--- config.mk ---
export PLATFORM = ihp-sg13g2
export DESIGN_NAME = decode
export DESIGN_NICKNAME = d
export VERILOG_FILES = /design/src/rtl/decode.sv
export SDC_FILE = /design/constraint.sdc
export NUM_CORES = 1
export LEC_CHECK = 0
export ABC_AREA = 1
export BUFFER_PORTS_ARGS = -buffer_cell sg13g2_buf_4
export CAP_MARGIN = 10
export CORE_MARGIN = 20
export CORE_UTILIZATION = 28
export CTS_CLUSTER_DIAMETER = 60
export CTS_CLUSTER_SIZE = 4
export DETAILED_ROUTE_END_ITERATION = 8
export PLACE_DENSITY = 0.47
export SLEW_MARGIN = 20
export SYNTH_ARGS = -nofsm -noshare
export SYNTH_HDL_FRONTEND = slang
export SYNTH_SLANG_ARGS = --single-unit
--- constraint.sdc ---
create_clock -name clock -period 1.56 [get_ports clock]
set_input_delay 0 -clock clock [delete_from_list [all_inputs] [get_ports clock]]
set_output_delay 0 -clock clock [all_outputs]
set_load 0.01 [all_outputs]
--- src/rtl/decode.sv ---
// -----------------------------------------------------------------------------
// decode
//   Pipeline decode stage for a 16-bit LC-3 style datapath. Captures the
//   fetched instruction and its npc, and produces registered execute,
//   writeback and memory controls one cycle later.
//
// Ports
//   clock         in   rising-edge clock
//   reset         in   synchronous active-high reset
//   enable_decode in   capture strobe
//   dout[15:0]    in   fetched instruction word
//   npc_in[15:0]  in   pc+1 paired with dout
//   br_taken      in   flush: instruction in decode is on the wrong path
//   IR[15:0]      out  registered instruction
//   npc_out[15:0] out  registered npc
//   E_Control[5:0]out  {alu_control[1:0], pcselect1[1:0], pcselect2, op2select}
//   W_Control[1:0]out  writeback source (00 ALU, 01 memory, 10 PC-relative)
//   Mem_Control   out  indirect memory access (LDI/STI)
//   reg_wr        out  destination register write enable
//   valid_out     out  outputs hold a live instruction
//   illegal_op    out  registered opcode is unsupported
//   decode_count  out  instructions accepted since reset (wraps at 2^16)
// -----------------------------------------------------------------------------
module decode (
    input  logic        clock,
    input  logic        reset,
    input  logic        enable_decode,
    input  logic [15:0] dout,
    input  logic [15:0] npc_in,
    input  logic        br_taken,
    output logic [15:0] IR,
    output logic [15:0] npc_out,
    output logic [5:0]  E_Control,
    output logic [1:0]  W_Control,
    output logic        Mem_Control,
    output logic        reg_wr,
    output logic        valid_out,
    output logic        illegal_op,
    output logic [15:0] decode_count
);

    typedef enum logic [3:0] {
        OP_BR  = 4'b0000,
        OP_ADD = 4'b0001,
        OP_LD  = 4'b0010,
        OP_ST  = 4'b0011,
        OP_AND = 4'b0101,
        OP_LDR = 4'b0110,
        OP_STR = 4'b0111,
        OP_NOT = 4'b1001,
        OP_LDI = 4'b1010,
        OP_STI = 4'b1011,
        OP_JMP = 4'b1100,
        OP_LEA = 4'b1110
    } opcode_t;

    opcode_t     w_op;
    logic        w_op2sel;
    logic [5:0]  w_e_ctl;
    logic [1:0]  w_w_ctl;
    logic        w_mem;
    logic        w_reg_wr;
    logic        w_illegal;

    logic [15:0] r_ir;
    logic [15:0] r_npc;
    logic [5:0]  r_e_ctl;
    logic [1:0]  r_w_ctl;
    logic        r_mem;
    logic        r_reg_wr;
    logic        r_valid;
    logic        r_illegal;
    logic [15:0] r_count;

    assign w_op     = opcode_t'(dout[15:12]);
    // bit 5 selects immediate form; op2select=1 picks the register operand
    assign w_op2sel = ~dout[5];

    always_comb begin
        w_e_ctl   = '0;
        w_w_ctl   = '0;
        w_mem     = 1'b0;
        w_reg_wr  = 1'b0;
        w_illegal = 1'b0;
        case (w_op)
            OP_ADD: begin w_e_ctl = {5'b00000, w_op2sel}; w_reg_wr = 1'b1; end
            OP_AND: begin w_e_ctl = {5'b01000, w_op2sel}; w_reg_wr = 1'b1; end
            OP_NOT: begin w_e_ctl = 6'b100000;            w_reg_wr = 1'b1; end
            OP_BR:  begin w_e_ctl = 6'b000110; end
            OP_JMP: begin w_e_ctl = 6'b001100; end
            OP_LD:  begin w_e_ctl = 6'b000110; w_w_ctl = 2'b01; w_reg_wr = 1'b1; end
            OP_LDI: begin w_e_ctl = 6'b000110; w_w_ctl = 2'b01; w_reg_wr = 1'b1; w_mem = 1'b1; end
            OP_LDR: begin w_e_ctl = 6'b001000; w_w_ctl = 2'b01; w_reg_wr = 1'b1; end
            OP_ST:  begin w_e_ctl = 6'b000110; end
            OP_STI: begin w_e_ctl = 6'b000110; w_mem = 1'b1; end
            OP_STR: begin w_e_ctl = 6'b001000; end
            OP_LEA: begin w_e_ctl = 6'b000110; w_w_ctl = 2'b10; w_reg_wr = 1'b1; end
            default: w_illegal = 1'b1;
        endcase
    end

    always_ff @(posedge clock) begin
        if (reset) begin
            r_ir      <= '0;
            r_npc     <= '0;
            r_e_ctl   <= '0;
            r_w_ctl   <= '0;
            r_mem     <= 1'b0;
            r_reg_wr  <= 1'b0;
            r_valid   <= 1'b0;
            r_illegal <= 1'b0;
            r_count   <= '0;
        end else if (br_taken) begin
            // flush kills side-effecting controls; IR/npc and path selects hold
            r_mem     <= 1'b0;
            r_reg_wr  <= 1'b0;
            r_valid   <= 1'b0;
            r_illegal <= 1'b0;
        end else if (enable_decode) begin
            r_ir      <= dout;
            r_npc     <= npc_in;
            r_e_ctl   <= w_e_ctl;
            r_w_ctl   <= w_w_ctl;
            r_mem     <= w_mem;
            r_reg_wr  <= w_reg_wr;
            r_valid   <= 1'b1;
            r_illegal <= w_illegal;
            r_count   <= r_count + 16'd1;
        end
    end

    assign IR           = r_ir;
    assign npc_out      = r_npc;
    assign E_Control    = r_e_ctl;
    assign W_Control    = r_w_ctl;
    assign Mem_Control  = r_mem;
    assign reg_wr       = r_reg_wr;
    assign valid_out    = r_valid;
    assign illegal_op   = r_illegal;
    assign decode_count = r_count;

endmodule

**Word level (Yosys, flattened, before mapping)**

Cells that the tools add are included.

- Reduce and logical (&&, ||, !) cells: 9
- Mux-type cells: 5
- Equality and inequality tests: 11
- Bitwise operators: 2
- Order comparisons: 0
- Shift operators: 0
- Add/sub/neg operators: 1
- $mul: 0
- Div/mod/pow operators: 0

Operators with widths:

| kind | count |
|---|---|
| $pmux 6 s6 | 1 |
| $eq 4x4->1 const B | 5 |
| $add 16x1->16 const B | 1 |
| $eq 4x3->1 const B | 3 |
| $reduce_or 12->1 | 1 |
| $eq 4x2->1 const B | 2 |
| $reduce_or 7->1 | 1 |
| $reduce_or 2->1 | 3 |
| $reduce_or 6->1 | 1 |
| $eq 4x1->1 const B | 1 |
| $logic_not 4->1 | 1 |
| $pmux 2 s2 | 1 |
| $mux 1 | 3 |
| $reduce_or 3->1 | 1 |
| $not 1->1 | 2 |
| $reduce_and 2->1 | 1 |

- RAM bits: 0
- Latch bits: 0
- Output and inout port bits: 60
- Memories: 0
- Input bits: 36
- Register bits after elaboration: 60
- Memory bits (read-only): 0

**Logic depth before layout (Yosys ltp)**

- Word-level depth: 3
- Depth in mapped cells: 11
- Gate-level depth less buffers: 11

**Least setup slack after synthesis**

No wires, ideal clock.

- Kind: register to register
- Start: register r_count[0] (netlist: decode_count[0])
- End: register r_count[15] (netlist: decode_count[15])
- Arrival: 1.229 ns
- Clock period less this slack: 1.350 ns
- Data required time: 1.439 ns
- Slack: 0.210 ns
- Cell stages (with the launch flop): 10
- Library setup time: 0.121 ns
- Cell sequence: dfrbpq_1 > nand2_1 > nor2_2 > nand4_1 > nor3_2 > nand4_1 > nor3_2 > nand3_1 > nand2b_1 > nor2b_1

- Cells in the longest elaborated chain, start to end: 1

RTL lines:

| what | line | RTL |
|---|---|---|
| start: declaration | 73 | `logic [15:0] r_count;` |
| start signal: assignment | 128 | `r_count <= r_count + 16'd1;` |
| $add 16x1->16 | 128 |  |

Every way passes these cells.
A chain may end at the register's enable or synchronous reset.

**Final worst setup path**

Ends and elaborated chain as after synthesis.

==> flow_metrics.py <==
metrics = {
    "floorplanning": {
        "die_x_um": 170,
        "taps": 0,
        "initial_core_util": 0.293,
        "fp-row-count": 33,
        "io_pins": 96,
        "die_h_um": 170,
        "dieArea_sq_mm": 0.0290,
        "core-area_sq_mm": 0.0162,
    },
    "logic_synthesis": {
        "synth_area_leader_cell": "dfrbpq_1",
        "syn_inst": 287,
        "yosysWarnings": 1,
        "synth_cell_types": 17,
        "ys_top_cells_by_area": "dfrbpq_1, a21oi_1, o21ai_1, inv_1, nor2_1",
        "synth.most_common_cell": "dfrbpq_1",
        "ys.flop_type": "dfrbpq_1",
        "synthTopCellsByCount": "dfrbpq_1, inv_1, a21oi_1",
        "ys_seq_area_frac": 0.620,
        "synthesis.area_sq_mm": 0.00474,
        "ys_seq_elements": 60,
        "avgSynthCellArea_sq_um": 16.5,
        "synth_top_area_frac": 0.620,
    },
    "timing": {
        "setup_violations": 0,
        "slew_violations": 0,
        "worstMarginPinSlew_ns": 0.216,
        "hold_viol_final": 0,
        "min_period_over_period": 0.892,
        "slew_headroom": 0.914,
        "fmax_mhz": 719,
        "setup_slack_ns": 0.168,
        "finalSetupTns_ns": 0,
        "finalCriticalPeriod_ns": 1.39,
        "drv_fanout": 1,
        "fin_worst_skew_ns": 0.00531,
        "rsz0062_at_grt": "no",
        "hold_ws_ns": 0.207,
    },
    "worst_setup_path": {
        "r2r_slack_ns": 0.17,
        "cp-end-kind": "flop",
        "worstRegToRegCells": 11,
        "r2r-start": "decode_count[0]",
        "path_class": "flop to flop",
        "r2r-end": "decode_count[15]",
        "crit_arrival_ns": 1.61,
        "required_ns": 1.78,
        "worst_setup_path_start_kind": "flop",
        "critPathMaxFanout": 4,
    },
    "route": {
        "first_pass_iters": 4,
        "num_vias": 2433,
        "wirelength_um": 10800,
        "wl_metal3_um": 5270,
        "dr_wl_metal4_um": 43,
        "vias_per_cell": 4.73,
        "wire_per_inst_um": 21.0,
        "drc_errors": 0,
        "wl_metal2_um": 5480,
        "drt_iter0_drc": 46,
        "drtAntennaViolNets": 0,
    },
    "cells_and_area": {
        "antennaDiodeCount": 0,
        "final_layout_size_suffix_gt1_frac": 0.241,
        "nFillCells": 947,
        "multi_input_area_sq_mm": 0.00142,
        "nets": 548,
        "area_growth_pct": 62.5,
        "regArea_sq_mm": 0.00294,
    },
    "power_and_ir_drop": {
        "leakage_nw": 588,
        "power_density_mw_per_mm2": 485,
        "max-vdd-ir-drop_uv": 5830,
    },
    "min_path": {
        "holdCritPathClass": "input port to flop",
        "min-delay-start": "reset",
        "hold_end": "decode_count[7]",
        "holdPathStages": 3,
    },
    "cts": {
        "clk_latency_ns": 0.33,
        "cts-root-buf": "buf_4",
        "clock_sinks": 60,
        "cts.clk_slew.worst_paths_ns": 0.03,
        "cts_buffer_depth": 2,
        "numCtsBuffers": 17,
        "cts_tree": "built",
        "cts-htree-levels": 4,
    },
    "grt": {
        "antenna_found_initial": 0,
        "grt.total_usage": 0.0532,
        "grt_pass1_vias": 2610,
        "grt_pass1_wl_um": 16700,
        "gr-total-overflow": 0,
        "grt_start_max_net_pins": 17,
    },
    "placed_design": {
        "place_congestion": 0.507,
        "port_buffers": 95,
        "dp_hpwl_um": 8390,
        "preCtsSetupSlack_ns": 0.00447,
    },
    "outcome": {
        "violations": "fanout limit",
        "outcome": "complete, but fails checks",
    },
    "job": {
        "drv_cap": 0,
    },
}
## flip-flops by register name, summed over array words and instances (netlist names)
name,count
IR,16
decode_count,16
npc_out,16
E_Control,6
W_Control,2
Mem_Control,1
illegal_op,1
reg_wr,1
valid_out,1
## worst max path at each step
stage	from	to	slack, ns	depth (start not counted)
CTS	decode_count[0]	decode_count[15]	0.04	10
global route	decode_count[0]	decode_count[15]	0.02	10
detailed placement	decode_count[0]	decode_count[15]	0.004	9
floorplan	decode_count[0]	decode_count[15]	0.21	9
finish	decode_count[0]	decode_count[15]	0.17	11
global placement	decode_count[0]	decode_count[15]	0.04	9
## per-stage QoR
stage / util / std cells / area [sq um] / power, mW
after floorplan: - / 346 / 5170 / 2.30
after global placement: 0.408 / 448 / 6600 / 2.48
after detailed placement: 0.408 / 448 / 6600 / 2.48
after CTS: 0.473 / 508 / 7650 / 3.78
after global routing: 0.477 / 514 / 7710 / 3.90
final: 0.477 / 514 / 7710 / 3.74
## layout by cell type (no fill, tap or decap), types with 3 or more instances in the layout
master / synthesis / layout
nand2_1: 13 / 12
dlygate4sd3_1: 0 / 38
nand3_1: 4 / 4
o21ai_1: 40 / 40
nor2_1: 26 / 25
buf_1: 14 / 27
nor2_2: 2 / 3
nor2b_1: 4 / 3
nand4_1: 5 / 5
inv_1: 51 / 55
buf_8: 0 / 16
nor3_1: 17 / 17
buf_4: 0 / 97
a21oi_1: 45 / 45
tiehi: 1 / 60
dfrbpq_1: 60 / 58
## worst max-delay path, stage by stage, from the launching register on
cell and delay [ns]:
dfrbpq_2 0.20, nand2_2 0.05, nor2_2 0.08, nand4_1 0.16, nor3_2 0.16, nand4_1 0.12
buf_4 0.11, nor3_2 0.12, buf_1 0.11, nand4_1 0.08, nand2_1 0.05, nor2b_1 0.03
## layout make-up
type / instances / area share
flip-flops and latches: 60 / 0.382
repair buffers: 161 / 0.287
multi-input cells: 160 / 0.184
tie cells: 60 / 0.0565
clock buffers: 17 / 0.0508
inverters: 52 / 0.0370
clock inverters: 4 / 0.00282
## power by group
group          internal (mW)  switching [mW]  total [mW]
Sequential              2.16          0.0238        2.19
Clock                  0.779           0.447        1.23
Combinational          0.183           0.144       0.327
## routing by layer
layer   vias to the layer above  global-route usage  share of wire
Metal1                     1375                   -              -
Metal2                     1042               0.122           0.51
Metal3                       16              0.0936           0.49
Metal4                        0                   0         0.0040
Metal5                        -                   0              0
## cell families after synthesis
family                 count (synthesis)  share of synthesized area
AO/OA/AOI/OAI                         85                      0.163
AND/OR/NAND/NOR                       75                      0.135
buffers and inverters                 66                     0.0815
flip-flops                            60                      0.620
other                                  1                    0.00153
## what timing repair did
| action | in CTS | in global routing |
|---|---|---|
| pin swaps | 1 | 5 |
| gates resized for setup | 0 | 5 |
| setup buffers | 1 | 6 |
| setup endpoints to repair | 1 | 4 |
| endpoints found under the hold margin | 49 | 0 |
| hold buffers | 38 | 0 |
Note: power is estimated with default switching activity, not from simulation.
